File: config.mk
export PLATFORM = asap7
export DESIGN_NAME = jhash_core
export DESIGN_NICKNAME = d
export VERILOG_FILES = /design/src/rtl/jhash_pkg.sv /design/src/rtl/jhash_mix_row.sv /design/src/rtl/jhash_core.sv
export SDC_FILE = /design/constraint.sdc
export NUM_CORES = 1
export LEC_CHECK = 0
export BUFFER_PORTS_ARGS = -buffer_cell BUFx3_ASAP7_75t_R
export CAP_MARGIN = 10
export CORE_MARGIN = 2
export CORE_UTILIZATION = 37
export CORNER = BC
export DETAILED_ROUTE_END_ITERATION = 6
export PLACE_DENSITY = 0.53
export SLEW_MARGIN = 10
export SYNTH_ARGS = -nofsm -noshare
export SYNTH_HDL_FRONTEND = slang
export SYNTH_SLANG_ARGS = --single-unit
export TNS_END_PERCENT = 5
File: constraint.sdc
# times in ps, capacitances in fF
create_clock -name clk -period 2420 [get_ports clk]
set_clock_uncertainty 20 [all_clocks]
set_input_delay 484 -clock clk [delete_from_list [all_inputs] [get_ports clk]]
set_output_delay 484 -clock clk [all_outputs]
set_load 1 [all_outputs]
File: src/rtl/jhash_pkg.sv
// jhash_pkg: shared constants, state encoding and mix shift table for the jhash core
package jhash_pkg;

    localparam logic [31:0] GOLDEN = 32'h9e3779b9;
    localparam int          CNT_W  = 32;

    localparam logic [4:0] SH_A0 = 5'd13, SH_B0 = 5'd8,  SH_C0 = 5'd13;
    localparam logic [4:0] SH_A1 = 5'd12, SH_B1 = 5'd16, SH_C1 = 5'd5;
    localparam logic [4:0] SH_A2 = 5'd3,  SH_B2 = 5'd10, SH_C2 = 5'd15;

    typedef enum logic [2:0] {
        S_IDLE,
        S_MIX,
        S_FIN,
        S_FMIX,
        S_OUT
    } state_t;

    typedef struct packed {
        logic [4:0] sa;
        logic [4:0] sb;
        logic [4:0] sc;
    } shifts_t;

    // Shift amounts for one row of the mix; row 3 never occurs and aliases row 2.
    function automatic shifts_t row_shifts(input logic [1:0] row);
        return (row == 2'd0) ? {SH_A0, SH_B0, SH_C0} :
               (row == 2'd1) ? {SH_A1, SH_B1, SH_C1} :
                               {SH_A2, SH_B2, SH_C2};
    endfunction

endpackage

File: src/rtl/jhash_mix_row.sv
// jhash_mix_row: one combinational row of the lookup2 mix (a, b, c chained in order)
module jhash_mix_row
    import jhash_pkg::*;
(
    input  logic [31:0] i_a,
    input  logic [31:0] i_b,
    input  logic [31:0] i_c,
    input  logic [1:0]  i_row,
    output logic [31:0] o_a,
    output logic [31:0] o_b,
    output logic [31:0] o_c
);

    shifts_t     w_sh;
    logic [31:0] w_a;
    logic [31:0] w_b;

    assign w_sh = row_shifts(i_row);
    assign w_a  = (i_a - i_b - i_c) ^ (i_c >> w_sh.sa);
    assign w_b  = (i_b - i_c - w_a) ^ (w_a << w_sh.sb);
    assign o_c  = (i_c - w_a - w_b) ^ (w_b >> w_sh.sc);
    assign o_a  = w_a;
    assign o_b  = w_b;

endmodule

File: src/rtl/jhash_core.sv
// jhash_core: streaming Jenkins lookup2 (jhash2) word hash with valid/ack in and out
module jhash_core
    import jhash_pkg::*;
(
    input  logic        clk,
    input  logic        rst,
    input  logic [31:0] initval,
    input  logic [31:0] stream_data0,
    input  logic [31:0] stream_data1,
    input  logic [31:0] stream_data2,
    input  logic        stream_valid,
    input  logic        stream_done,
    input  logic [1:0]  stream_left,
    output logic        stream_ack,
    output logic [31:0] hash_out,
    output logic        hash_valid,
    input  logic        hash_ack
);

    state_t             r_state;
    state_t             w_state_n;
    logic [31:0]        r_a, r_b, r_c, r_hash;
    logic [31:0]        w_a_n, w_b_n, w_c_n, w_hash_n;
    logic [CNT_W-1:0]   r_cnt, w_cnt_n;
    logic               r_first, r_fin, r_hvalid;
    logic               w_first_n, w_fin_n, w_hvalid_n;
    logic [1:0]         r_row, w_row_n;

    logic               w_acc;
    logic               w_full;
    logic [31:0]        w_ba, w_bb, w_bc;
    logic [CNT_W-1:0]   w_cnt_sum;
    logic [31:0]        w_ma, w_mb, w_mc;

    assign stream_ack = (r_state == S_IDLE);
    assign hash_out   = r_hash;
    assign hash_valid = r_hvalid;

    // A message's first beat starts from the seed values rather than the running state.
    assign w_acc     = stream_valid && (r_state == S_IDLE);
    assign w_full    = !stream_done || (stream_left == 2'd3);
    assign w_ba      = r_first ? GOLDEN  : r_a;
    assign w_bb      = r_first ? GOLDEN  : r_b;
    assign w_bc      = r_first ? initval : r_c;
    assign w_cnt_sum = r_cnt + CNT_W'(w_full ? 2'd3 : stream_left);

    jhash_mix_row u_mix (
        .i_a   (r_a),
        .i_b   (r_b),
        .i_c   (r_c),
        .i_row (r_row),
        .o_a   (w_ma),
        .o_b   (w_mb),
        .o_c   (w_mc)
    );

    // Next-state and datapath decode: absorb beats in IDLE, step the mix, finalise and hand off.
    always_comb begin
        w_state_n  = r_state;
        w_a_n      = r_a;
        w_b_n      = r_b;
        w_c_n      = r_c;
        w_cnt_n    = r_cnt;
        w_first_n  = r_first;
        w_fin_n    = r_fin;
        w_row_n    = r_row;
        w_hash_n   = r_hash;
        w_hvalid_n = r_hvalid;
        case (r_state)
            S_IDLE: begin
                if (w_acc) begin
                    w_first_n = 1'b0;
                    w_row_n   = 2'd0;
                    w_cnt_n   = w_cnt_sum;
                    if (w_full) begin
                        w_a_n     = w_ba + stream_data0;
                        w_b_n     = w_bb + stream_data1;
                        w_c_n     = w_bc + stream_data2;
                        w_fin_n   = stream_done;
                        w_state_n = S_MIX;
                    end else begin
                        w_a_n     = w_ba + ((stream_left >= 2'd1) ? stream_data0 : 32'd0);
                        w_b_n     = w_bb + ((stream_left >= 2'd2) ? stream_data1 : 32'd0);
                        w_c_n     = w_bc + (32'(w_cnt_sum) << 2);
                        w_state_n = S_FMIX;
                    end
                end
            end
            S_MIX: begin
                w_a_n   = w_ma;
                w_b_n   = w_mb;
                w_c_n   = w_mc;
                w_row_n = r_row + 2'd1;
                if (r_row == 2'd2) begin
                    w_row_n   = 2'd0;
                    w_state_n = r_fin ? S_FIN : S_IDLE;
                end
            end
            S_FIN: begin
                w_c_n     = r_c + (32'(r_cnt) << 2);
                w_fin_n   = 1'b0;
                w_row_n   = 2'd0;
                w_state_n = S_FMIX;
            end
            S_FMIX: begin
                w_a_n   = w_ma;
                w_b_n   = w_mb;
                w_c_n   = w_mc;
                w_row_n = r_row + 2'd1;
                if (r_row == 2'd2) begin
                    w_row_n    = 2'd0;
                    w_hash_n   = w_mc;
                    w_hvalid_n = 1'b1;
                    w_state_n  = S_OUT;
                end
            end
            S_OUT: begin
                if (hash_ack && r_hvalid) begin
                    w_hvalid_n = 1'b0;
                    w_first_n  = 1'b1;
                    w_cnt_n    = '0;
                    w_state_n  = S_IDLE;
                end
            end
            default: w_state_n = S_IDLE;
        endcase
    end

    // State register.
    always_ff @(posedge clk or posedge rst) begin
        if (rst) r_state <= S_IDLE;
        else     r_state <= w_state_n;
    end

    // Hash working registers, counters and output holding register.
    always_ff @(posedge clk or posedge rst) begin
        if (rst) begin
            r_a      <= GOLDEN;
            r_b      <= GOLDEN;
            r_c      <= '0;
            r_cnt    <= '0;
            r_first  <= 1'b1;
            r_fin    <= 1'b0;
            r_row    <= 2'd0;
            r_hash   <= '0;
            r_hvalid <= 1'b0;
        end else begin
            r_a      <= w_a_n;
            r_b      <= w_b_n;
            r_c      <= w_c_n;
            r_cnt    <= w_cnt_n;
            r_first  <= w_first_n;
            r_fin    <= w_fin_n;
            r_row    <= w_row_n;
            r_hash   <= w_hash_n;
            r_hvalid <= w_hvalid_n;
        end
    end

endmodule

Word level (Yosys, flattened, before mapping)
Index checks and enable logic that the tools add are counted.

Word-level logic and storage cells: 103. Bits in registers: 168. Output and inout port bits: 34. Input bits: 135.

Shift-type cells: 3. Bitwise logic cells: 3. Reductions and logical operators: 19. Equality and inequality tests: 12. $lt $le $gt $ge: 2. Add/sub/neg operators: 15. Mux-type cells: 39.

Operators by type and width (number): two-way mux 32 bit (13); adder 32 bit (7); case mux 32 bit (2 select lines) (3); subtractor 32 bit (6); case mux 32 bit (3 select lines) (1); XOR 32 bit (3); right shift 32 x 5 -> 32 bit (2); adder 32 x 2 -> 32 bit (1); << shifter 32 x 5 -> 32 bit (1); two-way mux 15 bit (1); case mux 3 bit (5 select lines) (1); two-way mux 14 bit (1); two-way mux 3 bit (4); two-way mux 2 bit (5); AND reduction 3 bit (3); nonzero test 2 bit (4); equality test 3 x 2 -> 1 bit, second input constant (2); two-way mux 1 bit (6); != test 2 bit, second input constant (3); case mux 1 bit (2 select lines) (3); case mux 2 bit (3 select lines) (1); AND reduction 2 bit (3); equality test 2 bit, second input constant (2); != test 2 x 1 -> 1 bit, second input constant (2); other kinds (14) (15).

Logic depth before layout (Yosys ltp)
Gate-level depths: netlist (run 1).

Word-level depth: 10. Gate-level depth with buffers: 52. Gate-level depth less buffers: 42.

Hierarchy
Synthesis (run 1) repeated with hierarchy kept, for this count alone.

Cells, all modules: 3791. Area, all modules: 453.394 µm².

Modules (own cells, without submodules): jhash_core (area each 308.425 µm², cells each 2529, seq. area each 62.927 µm², times used 1); jhash_mix_row (area each 144.969 µm², cells each 1262, seq. area each 0.000 µm², times used 1).

Least setup slack after synthesis (run 1)
Ideal clock, no wire load.

Kind: input port to flip-flop. From: input port stream_done. To: register r_a[28]. Buffers on the path: 9. Stages on the path: 51. Slack: 891.1 ps. Data required time: 2384.5 ps. Library setup time: 15.5 ps. Data arrival time: 1493.4 ps. Cells stage by stage: BUFx3 -> INVx2 -> BUFx3 -> OR3x1 -> BUFx2 -> BUFx2 -> BUFx2 -> BUFx2 -> BUFx2 -> BUFx2 -> BUFx2 -> AND2x2 -> FAx1 -> INVx1 -> OA21x2 -> OA21x2 -> OAI21x1 -> AND2x2 -> [15 not listed] -> INVx1 -> OA33x2 -> AO32x1 -> OA22x2 -> OR4x1 -> AO221x1 -> OA211x2 -> AO21x1 -> OA21x2 -> AO221x1 -> AO31x2 -> MAJx2 -> AO221x1 -> OR3x1 -> AOI221x1 -> NOR3x1 -> OR3x1 -> AOI22x1.

RTL lines: start, declared (RTL line jhash_core.sv:12) `input logic stream_done,`; end signal, assigned (RTL line jhash_core.sv:148) `r_a <= w_a_n;`; end, declared (RTL line jhash_core.sv:22) `logic [31:0] r_a, r_b, r_c, r_hash;`.

Worst setup path in the final report (run 1)
From: input port stream_left[1]. To: register r_a[28].

Longest elaborated chain between the ends: 6. Elaborated cells between the ends (all ways): 8. Those cells by class: add/sub (1); order compare (1); eq/ne (1); mux (4); reduce/logical (1).

Ends and longest elaborated chain: start, declared (RTL line jhash_core.sv:13) `input logic [1:0] stream_left,`; greater-or-equal comparator 2 x 1 -> 1 bit (RTL line jhash_core.sv:82) `w_a_n = w_ba + ((stream_left >= 2'd1) ? stream_data0 : 32'd0);`; two-way mux 32 bit (RTL line jhash_core.sv:82); adder 32 bit (RTL line jhash_core.sv:82); two-way mux 32 bit (*) (RTL line jhash_core.sv:75) `if (w_full) begin`; two-way mux 32 bit (*) (RTL line jhash_core.sv:71) `if (w_acc) begin`; case mux 32 bit (2 select lines) (*) (RTL line jhash_core.sv:69) `case (r_state)`.

Mark *: on every way between the ends. The rest lies on a longest branch, timed or not. The select of a mux whose other input is x is not followed. A chain may end at the register's enable or synchronous reset.

==> results.cfg, run 1 <==
[grt]
grt_start_max_net_pins = 80
global_route_wire_length_before_repair_microns = 18190
groute.usage.overall_pct = 9.964
number_of_global_route_vias_before_repair = 29510
global_route.overflow_total = 0

[die]
die-width_microns = 38.47
design.die.area_sq_um = 1480
starting_density_of_the_core_pct = 37.27
coreArea_sq_um = 1180
number_of_rows_in_the_core_area = 127
num_io_pins = 169
die_y_microns = 38.47

[route]
postRouteAntennaNets = 0
route.layer.m2.wl_microns = 5077
m4_length_microns = 862
detail_route.first_pass.iterations = 4
num_vias = 34450
drt_wl_cell_microns = 3.070
wirelength_microns = 12660
m3_wirelength_microns = 6377
drt_iter0_drc = 797
detail_route.drc_violations = 0
top_signal_layer_used = M5
post_drt_via_cell_ratio = 8.355

[clocking]
cts.htree.levels = 4
numClockSinks = 166
cts_made_buffers = 17
tritoncts = built
clk_root_buffer_cell = BUFx8_ASAP7_75t_R
worst_skew_pair.late_latency_ps = 72
cts-resized-gates = 0
ctsHoldBuffers = 0
cts.repair_timing.setup_buffer_count = 0
cts_max_path_bufs = 2
cts.reportedPaths.clkPinSlew_ps = 12

[logic_synthesis]
xor_xnor_portion_of_the_synthesized_cell_area_pct = 19.20
asyncSetResetFlopFracSynth_pct = 100.0
synth_area_leader_cell = DFFASRHQNx1_ASAP7_75t_R
ys.flop_type = DFFASRHQNx1_ASAP7_75t_R
yosys.area_share.adder_pct = 8.862
post-synth-top-area-fraction_pct = 14.31
synth-simple-area-share_pct = 22.33
synthCells = 3612
compound_cell_area_share_of_the_yosys_netlist_pct = 28.78
netlist-cell-type-count = 48
synth.most_common_cell = XNOR2x2_ASAP7_75t_R
post_synth.cell_area_avg_sq_um = 0.1217
seq_area_frac_synth_pct = 14.31
ys_ff_latch = 166
mappedNetlistArea_sq_um = 439.6
synth_comb_area_leader = compound AO/OA/AOI/OAI gates
synth.area.top_cells = DFFASRHQNx1_ASAP7_75t_R 14%, XNOR2x2_ASAP7_75t_R 13%, XOR2x2_ASAP7_75t_R 5.8%
synthesis.yosys.warnings = 1
synth.top_cells.by_count = 364 x XNOR2x2_ASAP7_75t_R, 325 x INVx1_ASAP7_75t_R, 284 x AO21x1_ASAP7_75t_R

[sta]
finalCritPeriodShare_pct = 56.22
timing.final.setup_violations = 0
hold_viol_final = 0
clock.fmax_mhz = 735.0
maxSlewViolCount = 0
slew_headroom_pct = 13.87
rsz0062_at_grt = false
fin_tns_setup_ps = 0
period_minus_slack_ps = 1360
tightest_slew_ps = 275.6
worst_hold_slack_ps = 18.44
worst_slack_ps = 1060

[layout]
utilization_pct = 39.53
diodes = 0
flow.area_growth_from_synthesis_pct = 6.076
post_route_cells_drive_above_1_share_pct = 44.94
multi_input_area_sq_um = 348.2
n_fill_cell = 6322
finish.net_count = 4033
final-seq-area_sq_um = 62.93

[placed_design]
post-place-ws_ps = 997.1
place.port_buffers = 168
gp_routability_congestion = 0.5902
dp.final_hpwl_microns = 10110

[worst_hold_path]
holdCritPathClass = flop to flop
min_delay_path_depth = 1

[setup_path]
setup.worst_path.end_class = flop
cp_slowest_stage_delay_ps = 47
cp_slowest_cell = AND3x1_ASAP7_75t_R
timing_worst_setup_path_type = input pin to flop
timing.critical_path.required_ps = 2450
critPathArrivalTime_ps = 1390
r2r_cells = 31
start_kind = input pin
critical_path.max_fanout = 12

[status]
outcome = completed

[job]
max_cap_violations = 0
worst paths after layout:
| kind | startpoint | to | slack, ps |
|---|---|---|---|
| setup / recovery | stream_left[1] | r_a[28]$_DFFE_PP1P_ | 1060 |
| hold / removal | hash_valid$_DFFE_PP0P_ | hash_valid$_DFFE_PP0P_ | 18 |
| setup reg to reg | r_c[2]$_DFFE_PP0P_ | r_c[29]$_DFFE_PP0P_ | 1351 |
| hold reg to reg | hash_valid$_DFFE_PP0P_ | hash_valid$_DFFE_PP0P_ | 18 |
| max in group asynchronous | rst | r_a[12]$_DFFE_PP1P_ | 1811 |
| min in group asynchronous | rst | r_cnt[27]$_DFFE_PP0P_ | 405 |
cell usage in the layout, fill, tap and decap left out, types with 15 or more instances in the layout:
cell type | netlist | layout
OA21x2_ASAP7_75t_R | 186 | 186
BUFx16f_ASAP7_75t_R | 0 | 16
OAI21x1_ASAP7_75t_R | 66 | 66
OR2x2_ASAP7_75t_R | 159 | 159
INVx1_ASAP7_75t_R | 325 | 322
OA211x2_ASAP7_75t_R | 156 | 156
FAx1_ASAP7_75t_R | 106 | 106
OAI22x1_ASAP7_75t_R | 27 | 27
AND4x1_ASAP7_75t_R | 30 | 30
AND2x2_ASAP7_75t_R | 244 | 244
OR3x1_ASAP7_75t_R | 87 | 86
NOR2x1_ASAP7_75t_R | 85 | 85
OA31x2_ASAP7_75t_R | 15 | 15
OR4x1_ASAP7_75t_R | 36 | 36
AO22x1_ASAP7_75t_R | 25 | 25
AO221x1_ASAP7_75t_R | 85 | 85
AND3x1_ASAP7_75t_R | 117 | 117
XOR2x2_ASAP7_75t_R | 159 | 159
AO21x1_ASAP7_75t_R | 284 | 284
AO32x1_ASAP7_75t_R | 51 | 51
XNOR2x2_ASAP7_75t_R | 364 | 364
BUFx3_ASAP7_75t_R | 6 | 188
MAJx2_ASAP7_75t_R | 132 | 132
AOI21x1_ASAP7_75t_R | 97 | 97
NAND2x1_ASAP7_75t_R | 275 | 272
NAND3x1_ASAP7_75t_R | 16 | 16
TIEHIx1_ASAP7_75t_R | 1 | 166
OA22x2_ASAP7_75t_R | 17 | 17
AO31x2_ASAP7_75t_R | 18 | 18
DFFASRHQNx1_ASAP7_75t_R | 166 | 166
cells by family after synthesis:
kind of cell / after synthesis
adders and majority gates: 238
and+or+nand+nor: 1081
AOI/OAI and AO/OA: 1081
other: 1
DFF: 166
xor gates and xnor gates: 526
buffers and inverters: 519
through the flow:
step           cells  instance area, sq um
6_report        4123                 466.3
4_1_cts         4123                 466.3
5_1_grt         4123                 466.3
3_5_place_dp    4091                 458.6
2_1_floorplan   3777                 446.8
3_3_place_gp    4091                 458.6
state kept, by name (all words and copies together) (netlist names):
name / count
r_state: 3
r_c: 32
r_first: 1
r_row: 2
r_a: 32
r_fin: 1
hash_out: 32
r_b: 32
r_cnt: 30
hash_valid: 1
metal layers:
layer | global-route usage, % | up-vias
M7 | 0 | -
M6 | 0 | 0
M2 | 23.06 | 20140
M5 | 2.158 | 0
M3 | 20.73 | 1573
M4 | 2.196 | 174
M1 | - | 12560
area by class of cell:
cell class / instances / share of cell area, %
multi-input combinational: 2926 / 74.68
sequential: 166 / 13.49
timing repair buffer: 189 / 3.558
inverter: 326 / 3.074
tap: 318 / 1.989
tie: 166 / 1.557
clock buffer: 21 / 1.291
clock inverter: 11 / 0.3564
critical path, delay by kind of cell:
kind,cells,cell delay [ps]
compound gates,23,455
simple gates,11,256
buf+inv,5,92
fa+ha+maj,4,94
Power of run 1 is left out: the tool's default activity adds up to more than one toggle a clock period on the data nets, which glitch-free logic cannot reach.
==> run 2, diff against run 1 <==
ABC_AREA = 1   (was unset)
clock period = 1290 ps   (was 2420 ps; I/O delays follow)
==> run 2 against run 1 <==
First-iteration DRC count fell by 33%; non-clock buffer count fell by 3; global-route usage fell by 0.063 points; flip-flop and latch count did not move; sequential share of layout area rose by 0.49 points; via count fell by 4.8%; worst setup slack got worse by 760 ps; cell area fell by 3.5%; critical path depth fell by 11; register-to-register slack got worse by 1100 ps; synthesized cell count rose by 4.1%; area after synthesis fell by 4.7%; critical endpoint is now r_c[30]$_DFFE_PP0P_.
==> results.cfg, run 2 <==
[status]
outcome = completed

[clocking]
cts.reportedPaths.clkPinSlew_ps = 11
numClockSinks = 166
worst_skew_pair.late_latency_ps = 66
cts.htree.levels = 4
cts-resized-gates = 0
cts.repair_timing.setup_buffer_count = 0
clk_root_buffer_cell = BUFx8_ASAP7_75t_R
cts_made_buffers = 17
cts_max_path_bufs = 2
tritoncts = built
ctsHoldBuffers = 0

[logic_synthesis]
asyncSetResetFlopFracSynth_pct = 100.0
synthesis.yosys.warnings = 1
post_synth.cell_area_avg_sq_um = 0.1114
synth.top_cells.by_count = 582 x INVx1_ASAP7_75t_R, 476 x AO21x1_ASAP7_75t_R, 430 x NOR2x1_ASAP7_75t_R
synth_area_leader_cell = DFFASRHQNx1_ASAP7_75t_R
synth.most_common_cell = INVx1_ASAP7_75t_R
netlist-cell-type-count = 44
mappedNetlistArea_sq_um = 419.0
synth.area.top_cells = DFFASRHQNx1_ASAP7_75t_R 15%, AO21x1_ASAP7_75t_R 9.9%, XOR2x2_ASAP7_75t_R 9.8%
ys_ff_latch = 166
seq_area_frac_synth_pct = 15.02
synthCells = 3761
post-synth-top-area-fraction_pct = 15.02
ys.flop_type = DFFASRHQNx1_ASAP7_75t_R

[route]
detail_route.first_pass.iterations = 4
wirelength_microns = 11910
num_vias = 32800
detail_route.drc_violations = 0
top_signal_layer_used = M5
drt_wl_cell_microns = 2.746
postRouteAntennaNets = 0
m4_length_microns = 842
drt_iter0_drc = 533
m3_wirelength_microns = 6208
post_drt_via_cell_ratio = 7.561
route.layer.m2.wl_microns = 4600

[grt]
global_route_wire_length_before_repair_microns = 17460
global_route.overflow_total = 0
grt_start_max_net_pins = 81
groute.usage.overall_pct = 9.901
number_of_global_route_vias_before_repair = 29320

[sta]
clock.fmax_mhz = 1005
period_minus_slack_ps = 995.1
timing.final.setup_violations = 0
tightest_slew_ps = 290.1
slew_headroom_pct = 9.345
maxSlewViolCount = 0
finalCritPeriodShare_pct = 77.14
fin_tns_setup_ps = 0
hold_viol_final = 0
rsz0062_at_grt = false

[die]
die-width_microns = 37.65
num_io_pins = 169
design.die.area_sq_um = 1417
starting_density_of_the_core_pct = 37.26
number_of_rows_in_the_core_area = 124
die_y_microns = 37.65
coreArea_sq_um = 1125

[layout]
post_route_cells_drive_above_1_share_pct = 25.88
flow.area_growth_from_synthesis_pct = 7.437
final_design_area_no_fill_sq_um = 450.1
finish.net_count = 4256
layout_commonest_cell = INVx1_ASAP7_75t_R
diodes = 0
most_frequent_cells_in_the_layout = 579 x INVx1_ASAP7_75t_R, 476 x AO21x1_ASAP7_75t_R, 430 x NOR2x1_ASAP7_75t_R
n_fill_cell = 6242

[setup_path]
cpMostUsedCell = AOI21x1_ASAP7_75t_R
cp_slowest_cell = DFFASRHQNx1_ASAP7_75t_R
critical_path.max_fanout = 44
timing_worst_setup_path_type = flop to flop
cp_slowest_stage_delay_ps = 122
start_kind = flop
timing.critical_path.required_ps = 1318
setup.worst_path.end_class = flop
critPathArrivalTime_ps = 1023

[placed_design]
placement.cell_area_sq_um = 443.0
place.port_buffers = 168
gp_routability_congestion = 0.6012
dp.final_hpwl_microns = 9887

[job]
max_cap_violations = 0

[worst_hold_path]
holdCritPathClass = flop to flop
[run 2: metrics by stage]
step                instances  utilization, %  setup slack (ps)  hold slack (ps)
finish                   4338           40.03             294.9            18.85
global route             4338           40.03             263.3            19.67
CTS                      4338           40.03             308.0            18.46
detailed placement       4307           39.40             312.7            18.23
global placement         4307           39.40             320.5            17.62
floorplan                3926               -             335.1            16.86
[run 2: critical path, delay by kind of cell, from the launching register on]
kind                       cells  cell delay, ps
AOI/OAI and AO/OA             16             298
xor gates and xnor gates       2              57
adders and majority gates      3             120
buffers and inverters          5             160
DFF                            1             122
and+or+nand+nor                6             179
[run 2: worst paths after layout]
kind	startpoint	endpoint	slack, ps	cells after the start
max	r_row[1]$_DFFE_PP0P_	r_c[30]$_DFFE_PP0P_	295	32
min	r_a[9]$_DFFE_PP0P_	r_a[9]$_DFFE_PP0P_	19	1
max reg2reg	r_row[1]$_DFFE_PP0P_	r_c[30]$_DFFE_PP0P_	295	32
min reg2reg	r_a[9]$_DFFE_PP0P_	r_a[9]$_DFFE_PP0P_	19	1
max in group asynchronous	rst	r_a[5]$_DFFE_PP1P_	871	3
min in group asynchronous	rst	r_cnt[27]$_DFFE_PP0P_	178	2
[run 2: layer usage]
layer / vias up / GRT usage (%)
M7: - / 0
M5: 0 / 1.683
M2: 18850 / 22.06
M3: 1368 / 21.57
M6: 0 / 0
M1: 12430 / -
M4: 161 / 2.275
[run 2: logic make-up after synthesis]
group | after synthesis | synth area share (%)
and+or+nand+nor | 1209 | 26.41
AOI/OAI and AO/OA | 1194 | 30.79
buffers and inverters | 708 | 8.300
xor gates and xnor gates | 358 | 13.71
DFF | 166 | 15.02
adders and majority gates | 125 | 5.760
other | 1 | 0.01044
[run 2: layout make-up]
cell class / instances / area, sq um / area share (%)
Multi-Input combinational cell: 2886 / 321.2 / 71.37
Sequential cell: 166 / 62.93 / 13.98
Inverter: 592 / 26.16 / 5.811
Timing Repair Buffer: 186 / 16.39 / 3.641
Tap cell: 311 / 9.069 / 2.015
Tie cell: 166 / 7.261 / 1.613
Clock buffer: 23 / 6.328 / 1.406
Clock inverter: 8 / 0.7582 / 0.1684
Power of run 2 is left out for the same reason.
